**src/rtl/mips_pkg.sv**
```systemverilog
// rtl/mips_pkg.sv - opcodes, ALU operation codes and control/pipeline types for the ID/EX slice
package mips_pkg;

  localparam logic [5:0] OP_RTYPE = 6'h00;
  localparam logic [5:0] OP_LW    = 6'h23;
  localparam logic [5:0] OP_SW    = 6'h2B;
  localparam logic [5:0] OP_BEQ   = 6'h04;
  localparam logic [5:0] OP_ADDI  = 6'h08;
  localparam logic [5:0] OP_ANDI  = 6'h0C;
  localparam logic [5:0] OP_ORI   = 6'h0D;
  localparam logic [5:0] OP_SLTI  = 6'h0A;

  typedef enum logic [3:0] {
    ALUOP_ADD         = 4'd0,
    ALUOP_SUB         = 4'd1,
    ALUOP_AND         = 4'd2,
    ALUOP_OR          = 4'd3,
    ALUOP_SLT         = 4'd4,
    ALUOP_RTYPE_FUNCT = 4'd5
  } aluop_e;

  typedef struct packed {
    aluop_e aluop;
    logic   alusrc;
    logic   regwrite;
    logic   memread;
    logic   memwrite;
    logic   memtoreg;
    logic   branch;
    logic   illegal;
    logic   dest_rt;
    logic   zero_ext;
    logic   uses_rt;
  } ctrl_t;

  typedef struct packed {
    logic        valid;
    logic [31:0] a;
    logic [31:0] b;
    logic [31:0] imm;
    logic [4:0]  rs;
    logic [4:0]  rt;
    logic [4:0]  dest;
    logic [31:0] pc4;
    logic [3:0]  aluop;
    logic        alusrc;
    logic        regwrite;
    logic        memread;
    logic        memwrite;
    logic        memtoreg;
    logic        branch;
    logic        illegal;
  } ex_reg_t;

endpackage

```
**src/rtl/mips_ctrl_decode.sv**
```systemverilog
// rtl/mips_ctrl_decode.sv - combinational opcode to control-bundle decoder
module mips_ctrl_decode
  import mips_pkg::*;
(
  input  logic [5:0] i_opcode,
  output ctrl_t      o_ctrl
);

  always_comb begin
    o_ctrl       = ctrl_t'('0);
    o_ctrl.aluop = ALUOP_ADD;
    case (i_opcode)
      OP_RTYPE: begin
        o_ctrl.aluop    = ALUOP_RTYPE_FUNCT;
        o_ctrl.regwrite = 1'b1;
        o_ctrl.uses_rt  = 1'b1;
      end
      OP_LW: begin
        o_ctrl.alusrc   = 1'b1;
        o_ctrl.regwrite = 1'b1;
        o_ctrl.memread  = 1'b1;
        o_ctrl.memtoreg = 1'b1;
        o_ctrl.dest_rt  = 1'b1;
      end
      OP_SW: begin
        o_ctrl.alusrc   = 1'b1;
        o_ctrl.memwrite = 1'b1;
        o_ctrl.uses_rt  = 1'b1;
      end
      OP_BEQ: begin
        o_ctrl.aluop   = ALUOP_SUB;
        o_ctrl.branch  = 1'b1;
        o_ctrl.uses_rt = 1'b1;
      end
      OP_ADDI, OP_SLTI: begin
        o_ctrl.aluop    = (i_opcode == OP_SLTI) ? ALUOP_SLT : ALUOP_ADD;
        o_ctrl.alusrc   = 1'b1;
        o_ctrl.regwrite = 1'b1;
        o_ctrl.dest_rt  = 1'b1;
      end
      OP_ANDI, OP_ORI: begin
        o_ctrl.aluop    = (i_opcode == OP_ANDI) ? ALUOP_AND : ALUOP_OR;
        o_ctrl.alusrc   = 1'b1;
        o_ctrl.regwrite = 1'b1;
        o_ctrl.dest_rt  = 1'b1;
        o_ctrl.zero_ext = 1'b1;
      end
      default: o_ctrl.illegal = 1'b1;
    endcase
  end

endmodule

```
**src/rtl/id_ex_stage.sv**
```systemverilog
// rtl/id_ex_stage.sv - decode stage with writeback bypass, load-use stall and ID/EX register
module id_ex_stage
  import mips_pkg::*;
#(
  parameter int BYPASS_EN = 1
) (
  input  logic        clock,
  input  logic        reset,
  input  logic        id_valid,
  input  logic [31:0] id_instr,
  input  logic [31:0] id_pc4,
  output logic [4:0]  rf_raddr1,
  output logic [4:0]  rf_raddr2,
  input  logic [31:0] rf_rdata1,
  input  logic [31:0] rf_rdata2,
  input  logic        wb_we,
  input  logic [4:0]  wb_waddr,
  input  logic [31:0] wb_wdata,
  input  logic        flush,
  output logic        stall_out,
  output logic        ex_valid,
  output logic [31:0] ex_a,
  output logic [31:0] ex_b,
  output logic [31:0] ex_imm,
  output logic [4:0]  ex_rs,
  output logic [4:0]  ex_rt,
  output logic [4:0]  ex_dest,
  output logic [31:0] ex_pc4,
  output logic [3:0]  ex_aluop,
  output logic        ex_alusrc,
  output logic        ex_regwrite,
  output logic        ex_memread,
  output logic        ex_memwrite,
  output logic        ex_memtoreg,
  output logic        ex_branch,
  output logic        ex_illegal
);

  ctrl_t       w_ctrl;
  ex_reg_t     w_next;
  ex_reg_t     r_ex;
  logic [4:0]  w_rs;
  logic [4:0]  w_rt;
  logic [4:0]  w_dest;
  logic        w_load_use;
  logic        w_bubble;

  // $0 reads as zero even if the writeback bus targets it
  function automatic logic [31:0] sel_operand(input logic [4:0] addr, input logic [31:0] rdata);
    if (addr == 5'd0) return 32'd0;
    if ((BYPASS_EN != 0) && wb_we && (wb_waddr == addr)) return wb_wdata;
    return rdata;
  endfunction

  mips_ctrl_decode u_decode (
    .i_opcode (id_instr[31:26]),
    .o_ctrl   (w_ctrl)
  );

  assign w_rs      = id_instr[25:21];
  assign w_rt      = id_instr[20:16];
  assign rf_raddr1 = w_rs;
  assign rf_raddr2 = w_rt;
  assign w_dest    = w_ctrl.regwrite ? (w_ctrl.dest_rt ? w_rt : id_instr[15:11]) : 5'd0;

  assign w_load_use = r_ex.valid && r_ex.memread && (r_ex.dest != 5'd0) &&
                      ((r_ex.dest == w_rs) || ((r_ex.dest == w_rt) && w_ctrl.uses_rt));
  assign stall_out  = id_valid && !flush && w_load_use;
  assign w_bubble   = !id_valid || flush || w_load_use;

  always_comb begin
    w_next          = '0;
    w_next.valid    = 1'b1;
    w_next.a        = sel_operand(w_rs, rf_rdata1);
    w_next.b        = sel_operand(w_rt, rf_rdata2);
    w_next.imm      = w_ctrl.zero_ext ? {16'd0, id_instr[15:0]} : {{16{id_instr[15]}}, id_instr[15:0]};
    w_next.rs       = w_rs;
    w_next.rt       = w_rt;
    w_next.dest     = w_dest;
    w_next.pc4      = id_pc4;
    w_next.aluop    = w_ctrl.aluop;
    w_next.alusrc   = w_ctrl.alusrc;
    w_next.regwrite = w_ctrl.regwrite && (w_dest != 5'd0);
    w_next.memread  = w_ctrl.memread;
    w_next.memwrite = w_ctrl.memwrite;
    w_next.memtoreg = w_ctrl.memtoreg;
    w_next.branch   = w_ctrl.branch;
    w_next.illegal  = w_ctrl.illegal;
  end

  always_ff @(posedge clock or negedge reset) begin
    if (!reset) begin
      r_ex <= '0;
    end else if (w_bubble) begin
      r_ex <= '0;
    end else begin
      r_ex <= w_next;
    end
  end

  assign ex_valid    = r_ex.valid;
  assign ex_a        = r_ex.a;
  assign ex_b        = r_ex.b;
  assign ex_imm      = r_ex.imm;
  assign ex_rs       = r_ex.rs;
  assign ex_rt       = r_ex.rt;
  assign ex_dest     = r_ex.dest;
  assign ex_pc4      = r_ex.pc4;
  assign ex_aluop    = r_ex.aluop;
  assign ex_alusrc   = r_ex.alusrc;
  assign ex_regwrite = r_ex.regwrite;
  assign ex_memread  = r_ex.memread;
  assign ex_memwrite = r_ex.memwrite;
  assign ex_memtoreg = r_ex.memtoreg;
  assign ex_branch   = r_ex.branch;
  assign ex_illegal  = r_ex.illegal;

endmodule

```
**config.mk**
```make
export PLATFORM = ihp-sg13g2
export DESIGN_NAME = id_ex_stage
export DESIGN_NICKNAME = d
export VERILOG_FILES = /design/src/rtl/mips_pkg.sv /design/src/rtl/mips_ctrl_decode.sv /design/src/rtl/id_ex_stage.sv
export SDC_FILE = /design/constraint.sdc
export NUM_CORES = 1
export LEC_CHECK = 0
export ABC_AREA = 1
export BUFFER_PORTS_ARGS = -buffer_cell sg13g2_buf_2
export CAP_MARGIN = 10
export CORE_ASPECT_RATIO = 2
export CORE_MARGIN = 20
export CORE_UTILIZATION = 47
export CTS_CLUSTER_SIZE = 6
export DETAILED_ROUTE_END_ITERATION = 7
export PLACE_DENSITY_LB_ADDON = 0.15
export SYNTH_ARGS = -nofsm -noshare
export SYNTH_HDL_FRONTEND = slang
export SYNTH_SLANG_ARGS = --single-unit
```
**constraint.sdc**
```tcl
create_clock -name clock -period 1.6 [get_ports clock]
set_input_delay 0.32 -clock clock [delete_from_list [all_inputs] [get_ports clock]]
set_output_delay 0.32 -clock clock [all_outputs]
set_load 0.03 [all_outputs]
```
==> results of run 1 <==
[kinds of logic (layout without fill, tap and decap cells)]
family / after synthesis / after routing / share of synthesized area
buffers and inverters: 105 / 523 / 0.0830
XOR/XNOR: 13 / 13 / 0.0176
AO/OA/AOI/OAI: 81 / 81 / 0.0695
flip-flops: 138 / 138 / 0.630
other: 1 / 1 / 0.000676
AND/OR/NAND/NOR: 272 / 272 / 0.200
[synth_stat cells]
cell type	number	area [um2]
a22oi_1	3	32.5
inv_1	49	267
nor2_1	156	1130
nor2b_1	52	472
xnor2_1	3	43.5
nand4_1	1	10.9
nor2_2	2	21.8
nand2_1	32	232
a21oi_1	68	617
buf_8	13	307
nor4_1	2	21.8
tielo	1	7.26
nor3_1	9	81.6
buf_2	1	9.07
buf_1	41	298
a21oi_2	1	14.5
o21ai_1	9	81.6
nand2b_1	4	36.3
nand2_2	4	43.5
nand3_1	10	90.7
xor2_1	10	145
dfrbpq_1	138	6760
inv_4	1	10.9
[through the flow]
step	util	std cells	worst slack, ps	TNS (ps)
after CTS	0.696	1028	23.8	0
after detailed placement	0.625	969	-7.95	-14.9
after floorplan	-	610	260	0
final	0.697	1028	86.4	0
after global placement	0.625	969	39.0	0
after global routing	0.697	1028	-0.745	-0.745
[metal layers]
layer   routed length, um  share of wire  vias up
Metal1                  -              -     2826
Metal3              14200           0.47      133
Metal4                893          0.030        2
Metal2              15000           0.50     2406
Metal5                  1       0.000033        -
[worst max-delay path: cells and delay by family (launching register included)]
kind | cells | cell delay [ps]
AND/OR/NAND/NOR | 5 | 410
flip-flops | 1 | 210
XOR/XNOR | 1 | 110
buffers and inverters | 1 | 100
[power breakdown]
part           switching [mW]  internal [mW]  total (mW)
Sequential             0.0229           4.82        4.84
Clock                    1.24           2.98        4.21
Combinational           0.437          0.304       0.741
Total                    1.70           8.10        9.80
[flip-flops by register name, indices dropped and copies added (netlist names), 3 cells and up]
name,cells
ex_dest,5
ex_imm,17
ex_rt,5
ex_aluop,3
ex_a,32
ex_rs,5
ex_b,32
ex_pc4,32
[how the worst min path moves through the flow]
stage | slack [ps] | from | end
final | 110 | id_pc4[8] | ex_pc4[8]$_DFF_PN0_
after CTS | 80 | id_pc4[8] | ex_pc4[8]$_DFF_PN0_
after detailed placement | 470 | id_pc4[28] | ex_pc4[28]$_DFF_PN0_
after floorplan | 410 | id_pc4[0] | ex_pc4[0]$_DFF_PN0_
after global routing | 80 | id_pc4[4] | ex_pc4[4]$_DFF_PN0_
after global placement | 470 | id_pc4[1] | ex_pc4[1]$_DFF_PN0_
[timing repair]
item	4_1_cts	5_1_grt
pin swaps	0	2
setup endpoints to repair	1	1
setup buffers	0	0
resized for setup	7	4
cloned	0	0
hold buffers	0	0
[cell type report]
| cell class | count | area (um2) |
|---|---|---|
| Multi-Input combinational cell | 366 | 3100 |
| Clock inverter | 10 | 54.4 |
| Sequential cell | 138 | 6770 |
| Fill cell | 1045 | 6700 |
| Tie cell | 1 | 7.26 |
| Clock buffer | 49 | 1500 |
| Timing Repair Buffer | 414 | 3740 |
| Inverter | 50 | 278 |
==> key figures, run 1 <==
CTS
  • Clock latency on the worst-skew pair: ~360 ps
  • Number of CTS-inserted buffers: 49
  • Cell at the root of the clock tree: buf_8
  • Clock-pin slew reported for the worst setup and hold paths after clock tree synthesis: approximately 30 ps
  • Clock sink total: 138
  • Clock Tree Buf Depth: 3
  • Clock tree from TritonCTS: done
  • H-tree levels: 5

Synth
  • Number of instances in the synthesized netlist: 610
  • Sequential fraction of the synthesis area: 0.630
  • Number of different library cells in the post-synthesis netlist: 23
  • Synth Net Count: 780
  • Flops & latches, synth: 138
  • Yosys Warn Count: 1
  • Average cell area after synthesis: 17.6 um2
  • Post-synthesis instance area: approximately 0.011 mm2

Setup path
  • Class of the most critical setup path: flip-flop to output port
  • Worst reg2reg endpoint: ex_a[18]$_DFF_PN0_
  • CP Launch Point: ex_dest[0]$_DFF_PN0_
  • Register-to-register setup slack: between 200 and 300 ps
  • Capture point of the worst path: stall_out
  • Crit path top cell by count: nand2_2
  • CP endpoint kind: output port
  • Critical path launch point type: flip-flop
  • Depth of the worst register-to-register path: 8
  • Reg2reg start: ex_dest[1]$_DFF_PN0_
  • Largest stage delay on the critical path: approximately 210 ps
  • Slowest CP cell: dfrbpq_2
  • CP arrival: around 1200 ps
  • Series of cell instances along the critical path: xor2_1 -> nor2_1 -> nand4_1 -> nand2_2 -> nand2_2 -> nor2_2 -> buf_8
  • Required time at the endpoint of the critical path: roughly 1300 ps
  • Largest fanout of any net on the critical path: 5

Route
  • Sum of routed wire length over all layers: between 30 and 40 mm
  • Antenna Violating Nets Remaining: 0
  • Starting DRC count in detailed routing: 224
  • Detailed Routing Iterations Pass 1: 4
  • Number of remaining DRC errors: 0
  • Ratio of routed vias to standard cells: 5.22
  • Total via count in the routed design: between 5000 and 6000
  • Post-detailed-route wirelength per cell: 29.3 um

Global routing
  • Vias in the first global route: approximately 5600
  • Wire length of the first global-routing pass: roughly 43 mm
  • Maximum number of pins on one net before global-route repair: 17
  • Most crowded layer after global routing: Metal2
  • Total congestion overflow: 0
  • GRT Metal2 Usage: 0.263
  • Metal3 capacity usage during global routing: 0.176
  • Antenna violations before repair: 0
  • Combined global-route utilization of all metal layers: 0.108
  • Metal4 routing resource usage after global routing: 0.00330

Timing
  • Hold violation total from the final report: 0
  • Ratio of final minimum period to clock period: 0.946
  • Min Clock Period, post-route: roughly 1500 ps
  • Setup violators final: 0
  • Final slew viol count: 0
  • Slew margin rel.: 0.904
  • Maximum clock frequency: approximately 0.66 GHz
  • Measured slew at the worst slew-check pin: between 200 and 250 ps
  • Setup Skew: 6.81 ps
  • Hold Worst Slack: 106 ps
  • Max-fanout violation count: 1
  • Setup repair after global routing missed its margin: yes

Floorplan
  • Vert. Die Dim: 254 um
  • Initial core utilization: 0.485
  • Number of placement rows: 55
  • Top-Level Pins: 336
  • Core area: approximately 0.022 mm2
  • Number of tap cells added at floorplan: 0
  • Overall die area: about 0.037 mm2
  • Die span in x: between 100 and 150 um

Power
  • Pwr Total: 9.80 mW
  • Maximum resistive drop on vdd: between 8 and 9 mV
  • Power Dens Cells: 634 mW/mm2
  • P_leak: 544 nW

Status
  • Outcome: finished with violations
  • Violated checks: fanout limit

Min path
  • Hold Path Class: input port to flip-flop
  • Number of instances on the worst hold path: 2

Finish
  • Highest-count cells in the layout ignoring fill and taps: buf_2 (347), nor2_1 (154), dfrbpq_1 (134)
  • Layout-stage area growth over the synthesis result: 43.9%
  • Layout cell share with drive strength beyond 1: 0.409
  • Most common cell after layout, fill and taps aside: buf_2
  • Number of antenna cells inserted: 0
  • Final instance area: ~0.015 mm2
  • NumNets Final: between 1000 and 1500

Placed design
  • Placed cell area: between 0.01 and 0.015 mm2
  • Number of buffers added on ports: ~330
  • Detailed placer's ending HPWL: ~25 mm
  • Global placement routability congestion: between 0.6 and 0.7

Run
  • Reported max-cap violation count: 0
No activity file was read; power rests on OpenSTA's default activity.
==> run 2: changes to the inputs <==
- ABC_AREA: 1 -> 0
- SKIP_CTS_REPAIR_TIMING: unset -> 1
==> run 2 against run 1 <==
Net effect: the run still ends with fanout limit unresolved; highest routed layer unchanged; worst hold slack lost 6.4 ps; clock skew rose by 1.8 ps; sequential cell count unchanged; critical path depth down 2; largest cell class unchanged.
==> key figures, run 2 <==
Status
  • Outcome: finished with violations
  • Violated checks: fanout limit

Route
  • Starting DRC count in detailed routing: 229 (+2.2%)
  • Post-detailed-route wirelength per cell: 32.4 um (+11%)
  • Number of remaining DRC errors: 0 (unchanged)
  • Antenna Violating Nets Remaining: 0 (unchanged)
  • Total via count in the routed design: 5297 (-1.3%)
  • Detailed Routing Iterations Pass 1: 6 (+2)
  • Sum of routed wire length over all layers: 31.5 mm (+4.6%)
  • Ratio of routed vias to standard cells: 5.44 (+4.3%)

Synth
  • Number of different library cells in the post-synthesis netlist: 33 (+43%)
  • Biggest area contributors in the synthesized netlist: dfrbpq_1 (61%), nand2b_1 (5.6%), and2_1 (4.8%)
  • Yosys Warn Count: 1 (unchanged)
  • Area share of the largest cell type after synthesis: 0.612 (-0.0173)
  • Post-synthesis instance area: 0.0110 mm2 (+2.8%)
  • Count leader, synth: dfrbpq_1
  • Synth Flop Type: dfrbpq_1
  • Number of instances in the synthesized netlist: 556 (-8.9%)
  • Flops & latches, synth: 138 (unchanged)
  • Average cell area after synthesis: 19.9 um2 (+13%)
  • Synth area leader: dfrbpq_1
  • Most numerous cell types in the synthesized netlist: dfrbpq_1 (138), nand2_1 (73), nand2b_1 (68)
  • Synth Net Count: 726 (-6.9%)
  • Sequential fraction of the synthesis area: 0.612 (-0.0173)

Timing
  • Setup violators final: 0 (unchanged)
  • Max-fanout violation count: 1 (unchanged)
  • Setup total negative slack: 0 ps (unchanged)
  • Final slew viol count: 0 (unchanged)
  • Maximum clock frequency: 0.628 GHz (-5.0%)
  • Hold violation total from the final report: 0 (unchanged)
  • Min Clock Period, post-route: 1590 ps (+79.6 ps)
  • Slew margin rel.: 0.902 (-0.00157)
  • Measured slew at the worst slew-check pin: 245 ps (+3.94 ps)
  • Setup repair after global routing missed its margin: yes
  • Ratio of final minimum period to clock period: 0.996 (+0.0497)
  • Setup Skew: 8.57 ps (+1.76 ps)
  • PnR worst setup slack: 6.78 ps (-79.6 ps)

Min path
  • Hold Path Sink: ex_pc4[7]$_DFF_PN0_
  • Startpoint of the most critical hold path: id_pc4[7]
  • Hold Path Class: input port to flip-flop
  • Number of instances on the worst hold path: 2 (unchanged)

Power
  • Maximum resistive drop on vdd: 11.7 mV (+31%)
  • Power Dens Cells: 627 mW/mm2 (-1.1%)
  • P_leak: 582 nW (+7.0%)

Floorplan
  • Core area: 0.0229 mm2 (+3.2%)
  • Number of tap cells added at floorplan: 0 (unchanged)
  • Vert. Die Dim: 257 um (+1.2%)
  • Number of placement rows: 56 (+1.8%)
  • Top-Level Pins: 336 (unchanged)
  • Overall die area: 0.0381 mm2 (+2.2%)
  • Initial core utilization: 0.483 (-0.00175)
  • Die span in x: 148 um (+1.0%)

Placed design
  • Global placement routability congestion: 0.650 (+2.1%)
  • Detailed placer's ending HPWL: 25.9 mm (+4.2%)
  • Number of buffers added on ports: 334 (unchanged)
  • Cell count after placement: 911 (-6.0%)
  • Pre-CTS setup slack: 10.4 ps (+18.3 ps)
  • Placed cell area: 0.0141 mm2 (+1.8%)

Finish
  • Final instance area: 0.0157 mm2 (+1.6%)
  • Layout-stage area growth over the synthesis result: 42.2%
  • Most common cell after layout, fill and taps aside: buf_2
  • Final cell count without fillers: 973 (-5.4%)
  • Layout cell share with drive strength beyond 1: 0.458 (+0.0498)
  • NumNets Final: 1135 (-4.6%)
  • Highest-count cells in the layout ignoring fill and taps: buf_2 (345), dfrbpq_1 (134), nand2_1 (72)
  • Number of antenna cells inserted: 0 (unchanged)

CTS
  • Clock tree from TritonCTS: done
  • Clock sink total: 138 (unchanged)
  • Clock-pin slew reported for the worst setup and hold paths after clock tree synthesis: 30 ps (about the same)
  • Number of CTS-inserted buffers: 49 (unchanged)
  • H-tree levels: 5 (unchanged)
  • Cell at the root of the clock tree: buf_8
  • Clock Tree Buf Depth: 3 (unchanged)
  • Clock latency on the worst-skew pair: 370 ps (about the same)

Global routing
  • Antenna violations before repair: 0 (unchanged)
  • Wire length of the first global-routing pass: 44.0 mm (+1.8%)
  • Combined global-route utilization of all metal layers: 0.109 (+0.00132)
  • Maximum number of pins on one net before global-route repair: 17 (unchanged)
  • Vias in the first global route: 5455 (-2.2%)
  • Total congestion overflow: 0 (unchanged)

Setup path
  • Critical path launch point type: flip-flop
  • Required time at the endpoint of the critical path: 1280 ps (about the same)
  • Class of the most critical setup path: flip-flop to output port
  • Largest fanout of any net on the critical path: 4 (-1)
  • Register-to-register setup slack: 190 ps (-90 ps)
  • CP arrival: 1270 ps (+80 ps)
  • Reg2reg start: ex_dest[4]$_DFF_PN0_
  • Depth of the worst register-to-register path: 7 (-1)
  • CP endpoint kind: output port
  • Worst reg2reg endpoint: ex_imm[3]$_DFF_PN0_

Run
  • Reported max-cap violation count: 0 (unchanged)
run 2: cell count changes in the layout (fill, tap and decap cells not counted), sizes merged, moves of 6 or more:
cell and delta:
nor2b -49, inv -46, o21ai -7, mux2 +6, nand2 +37, nand2b +64
and2 +59, buf +8, nand3 -8, nor4 +9, xor2 +7, and3 +10
nor2 -150
run 2: metrics by stage:
stage	total power, mW	utilization	hold slack (ps)
2_1_floorplan	5.25	-	407
3_3_place_gp	5.61	0.617	470
3_5_place_dp	5.63	0.617	470
4_1_cts	9.87	0.685	72.6
5_1_grt	10.1	0.687	70.5
6_report	9.85	0.687	99.3
run 2: layer usage:
layer / vias to the layer above / global-route usage / wire length [um]
Metal1: 2716 / - / -
Metal2: 2410 / 0.265 / 15200
Metal3: 169 / 0.178 / 15200
Metal4: 2 / 0.00376 / 1120
Metal5: - / 0 / 34
run 2: layout make-up:
cell class                      count  area (um2)
Fill cell                        1063        7160
Sequential cell                   138        6770
Timing Repair Buffer              422        3880
Multi-Input combinational cell    349        3470
Clock buffer                       49        1500
Clock inverter                     10        54.4
Inverter                            4        21.8
Tie cell                            1        7.26
run 2: worst max path at each step:
stage | start | endpoint | slack [ps] | cells past startpoint
after floorplan | id_instr[26] | stall_out | 210 | 5
after CTS | ex_dest[4]$_DFF_PN0_ | stall_out | -150 | 5
after global placement | id_instr[21] | ex_a[1]$_DFF_PN0_ | 70 | 8
after detailed placement | id_instr[24] | ex_a[22]$_DFF_PN0_ | 10 | 8
after global routing | ex_dest[0]$_DFF_PN0_ | stall_out | -90 | 5
final | ex_dest[0]$_DFF_PN0_ | stall_out | 7 | 5
run 2: logic make-up (layout without fill, tap and decap cells):
logic type	count (synthesis)	count (layout)	synth area share
AOI/OAI and AO/OA	76	76	0.0787
xor gates and xnor gates	19	19	0.0250
buffers and inverters	68	485	0.0741
DFF	138	138	0.612
muxes	6	6	0.00986
other	1	1	0.000657
and+or+nand+nor	248	248	0.199
run 2: critical path, stage by stage, from the launching register on:
cell and delay (ps):
dfrbpq_2 210, xor2_1 110, nor4_2 190, nand4_1 170, a21oi_1 90, buf_2 130
run 2: power breakdown:
part,switching (mW),internal (mW)
Sequential,0.0245,4.82
Clock,1.28,2.98
Combinational,0.439,0.312
==> run 3: changes to the inputs <==
- CORE_UTILIZATION: 47 -> 51
- SYNTH_HIERARCHICAL: unset -> 1
- clock period: 1.6 -> 2.1 ns (I/O delays scaled with it)
==> run 3 against run 2 <==
Net effect: the flow still finishes with violations (fanout limit); critical path type is now input port to output port; first-iteration DRC count up 21%; sequential cell count up 2; synthesized cell count up 14%; combinational power down 26%; die area down 4.3%; register-to-register slack better by 480 ps; clock power down 25%; critical endpoint unchanged; clock-buffer cell count unchanged; routed wire length down 2.6%; core utilization up 3.1 points.
==> key figures, run 3 <==
Status
  • Violated checks: fanout limit
  • Outcome: finished with violations

Synth
  • Synth area leader: dfrbpq_1
  • Most numerous cell types in the synthesized netlist: dfrbpq_1 (140), nand2_1 (76), inv_1 (74)
  • Count leader, synth: dfrbpq_1
  • Average cell area after synthesis: 17.8 um2 (-10%)
  • Sequential fraction of the synthesis area: 0.605 (-0.00704)
  • Yosys Warn Count: 4 (+3)
  • Number of instances in the synthesized netlist: 635 (+14%)
  • Synth Flop Type: dfrbpq_1
  • Biggest area contributors in the synthesized netlist: dfrbpq_1 (61%), a21oi_1 (5.7%), nand2b_1 (5.5%)
  • Flops & latches, synth: 140 (+1.4%)
  • Area share of the largest cell type after synthesis: 0.605 (-0.00704)
  • Synth Net Count: 805 (+11%)
  • Post-synthesis instance area: 0.0113 mm2 (+2.6%)
  • Number of different library cells in the post-synthesis netlist: 30 (-9.1%)

Global routing
  • Combined global-route utilization of all metal layers: 0.112 (+0.00306)
  • Total congestion overflow: 0 (unchanged)
  • Vias in the first global route: 5668 (+3.9%)
  • Antenna violations before repair: 0 (unchanged)
  • Maximum number of pins on one net before global-route repair: 17 (unchanged)
  • Wire length of the first global-routing pass: 43.9 mm (-0.31%)

Timing
  • Min Clock Period, post-route: approximately 1900 ps
  • Setup violators final: 0 (unchanged)
  • Max-fanout violation count: 1 (unchanged)
  • Setup repair after global routing missed its margin: no
  • Ratio of final minimum period to clock period: 0.892
  • Maximum clock frequency: ~0.53 GHz
  • Final slew viol count: 0 (unchanged)
  • Setup Skew: 7.34 ps (-1.23 ps)
  • Measured slew at the worst slew-check pin: 256 ps (+10.2 ps)
  • Slew margin rel.: 0.898 (-0.00405)
  • Setup total negative slack: 0 ps (unchanged)
  • Hold violation total from the final report: 0 (unchanged)

Placed design
  • Cell count after placement: 983 (+7.9%)
  • Number of buffers added on ports: 335 (+0.30%)
  • Placed cell area: 0.0141 mm2 (about the same)
  • Detailed placer's ending HPWL: 25.4 mm (-1.7%)
  • Global placement routability congestion: 0.645 (-0.72%)

Power
  • Pint: 6.21 mW (-23%)
  • P_leak: 509 nW (-13%)
  • Power Dens Cells: 479 mW/mm2 (-24%)
  • Share of total power consumed by net switching: 0.173 (-0.00399)
  • Pwr Total: 7.51 mW (-24%)
  • Clock group share of total power: 0.427 (-0.005)
  • Logic pwr share: 0.074 (-0.002)
  • Maximum resistive drop on vdd: 7.92 mV (-33%)
  • Sequential group share of total power: 0.499 (+0.007)
  • Psw: 1.30 mW (-25%)

Setup path
  • CP arrival: 1450 ps (+180 ps)
  • Largest stage delay on the critical path: 170 ps (-40 ps)
  • Required time at the endpoint of the critical path: 1680 ps (+400 ps)
  • Crit path top cell by count: buf_2
  • Crit-path leading delay family: simple AND/OR/NAND/NOR gates
  • Series of cell instances along the critical path: buf_2 -> nand3_1 -> nand2b_1 -> a21oi_1 -> and2_1 -> a22oi_1 -> nor3_1 -> buf_2
  • Largest fanout of any net on the critical path: 7 (+3)
  • Buffers & Inverters on Critical Path: 2 (+1)
  • Class of the most critical setup path: input port to output port
  • Slowest CP cell: nand3_1
  • CP endpoint kind: output port
  • Critical path launch point type: input port

CTS
  • H-tree levels: 5 (unchanged)
  • Clock sink total: 140 (+1.4%)
  • Number of CTS-inserted buffers: 49 (unchanged)
  • Cell at the root of the clock tree: buf_8
  • Clock-pin slew reported for the worst setup and hold paths after clock tree synthesis: 20 ps (about the same)
  • Clock Tree Buf Depth: 3 (unchanged)
  • Clock latency on the worst-skew pair: 370 ps (about the same)
  • Clock tree from TritonCTS: done

Route
  • Detailed Routing Iterations Pass 1: 4 (-2)
  • Number of remaining DRC errors: 0 (unchanged)
  • Total via count in the routed design: 5490 (+3.6%)
  • Post-detailed-route wirelength per cell: 29.4 um (-9.2%)
  • Ratio of routed vias to standard cells: 5.26 (-3.4%)
  • Antenna Violating Nets Remaining: 0 (unchanged)
  • Sum of routed wire length over all layers: 30.7 mm (-2.6%)
  • Starting DRC count in detailed routing: 278 (+21%)

Run
  • Reported max-cap violation count: 0 (unchanged)

Floorplan
  • Number of placement rows: 55 (-1.8%)
  • Overall die area: 0.0365 mm2 (-4.3%)
  • Vert. Die Dim: 251 um (-2.3%)
  • Core area: 0.0219 mm2 (-4.4%)
  • Number of tap cells added at floorplan: 0 (unchanged)
  • Initial core utilization: 0.518 (+0.0355)
  • Die span in x: 145 um (-2.0%)
  • Top-Level Pins: 336 (unchanged)

Finish
  • Most common cell after layout, fill and taps aside: buf_2
  • Number of antenna cells inserted: 0 (unchanged)
  • Layout-stage area growth over the synthesis result: 38.4%
  • Layout cell share with drive strength beyond 1: 0.397 (-0.0618)
  • Highest-count cells in the layout ignoring fill and taps: buf_2 (340), dfrbpq_1 (140), inv_1 (86)
  • Final instance area: 0.0157 mm2 (-0.13%)
  • Final cell count without fillers: 1044 (+7.3%)
  • NumNets Final: 1204 (+6.1%)
  • Final standard cell utilization of the core: 0.717 (+0.0307)

Min path
  • Hold Path Class: input port to flip-flop
run 3: cell types whose count changed after synthesis, moves of 9 or more:
| cell | change |
|---|---|
| inv_1 | +70 |
| and2_1 | -55 |
| nor2_1 | +52 |
| a21oi_1 | +31 |
| a21oi_2 | -30 |
| nor2_2 | +19 |
| buf_1 | -9 |
run 3: path summary, 6_finish.rpt:
path	slack (ps)	to	start	depth (start not counted)
min in group asynchronous	450	ex_pc4[27]$_DFF_PN0_	reset	2
max in group asynchronous	1080	ex_a[17]$_DFF_PN0_	reset	4
worst max-delay path	230	stall_out	id_instr[31]	8
worst min register to register	630	ex_regwrite$_DFF_PN0_	ex_valid$_DFF_PN0_	4
worst min-delay path	210	ex_pc4[12]$_DFF_PN0_	id_pc4[12]	3
worst max register to register	670	ex_pc4[27]$_DFF_PN0_	ex_dest[4]$_DFF_PN0_	7
run 3: per-layer routing:
layer	global-route usage	wire (um)	part of all wire
Metal2	0.275	15400	0.50
Metal3	0.183	14400	0.47
Metal4	0.00334	904	0.029
Metal5	0	12	0.00039
run 3: layout make-up:
| class | instances | area (um2) |
|---|---|---|
| flip-flops and latches | 140 | 6860 |
| repair buffers | 409 | 3620 |
| clock buffers | 49 | 1500 |
| tie cells | 1 | 7.26 |
| clock inverters | 12 | 65.3 |
| fillers | 1008 | 6180 |
| multi-input cells | 359 | 3220 |
| inverters | 74 | 403 |
run 3: through the flow:
step | hold WS [ps] | setup WS [ps]
5_1_grt | 178 | 219
4_1_cts | 185 | 290
3_5_place_dp | 570 | 188
3_3_place_gp | 569 | 284
6_report | 206 | 226
2_1_floorplan | 503 | 469
run 3: kinds of logic (layout without fill, tap and decap cells):
logic type             Yosys count  count (layout)  synth area share
AO/OA/AOI/OAI                   86              86            0.0698
XOR/XNOR                        20              20            0.0256
buffers and inverters          135             544             0.110
flip-flops                     140             140             0.605
other                            1               1          0.000641
AND/OR/NAND/NOR                253             253             0.189
run 3: worst reg2reg max path: stages, from the launching register on:
cell      delay, ps
dfrbpq_1        220
xor2_1          130
nor4_2          150
a22oi_1         160
o21ai_1         180
buf_2           170
buf_1           240
nor2_2           70
run 3: power by group through the flow:
stage | clock network [mW] | registers [mW] | logic [mW]
floorplan | 0 | 3.86 | 0.193
global placement | 0 | 3.77 | 0.537
detailed placement | 0 | 3.77 | 0.552
CTS | 3.24 | 3.74 | 0.555
global route | 3.36 | 3.75 | 0.597
finish | 3.21 | 3.74 | 0.555
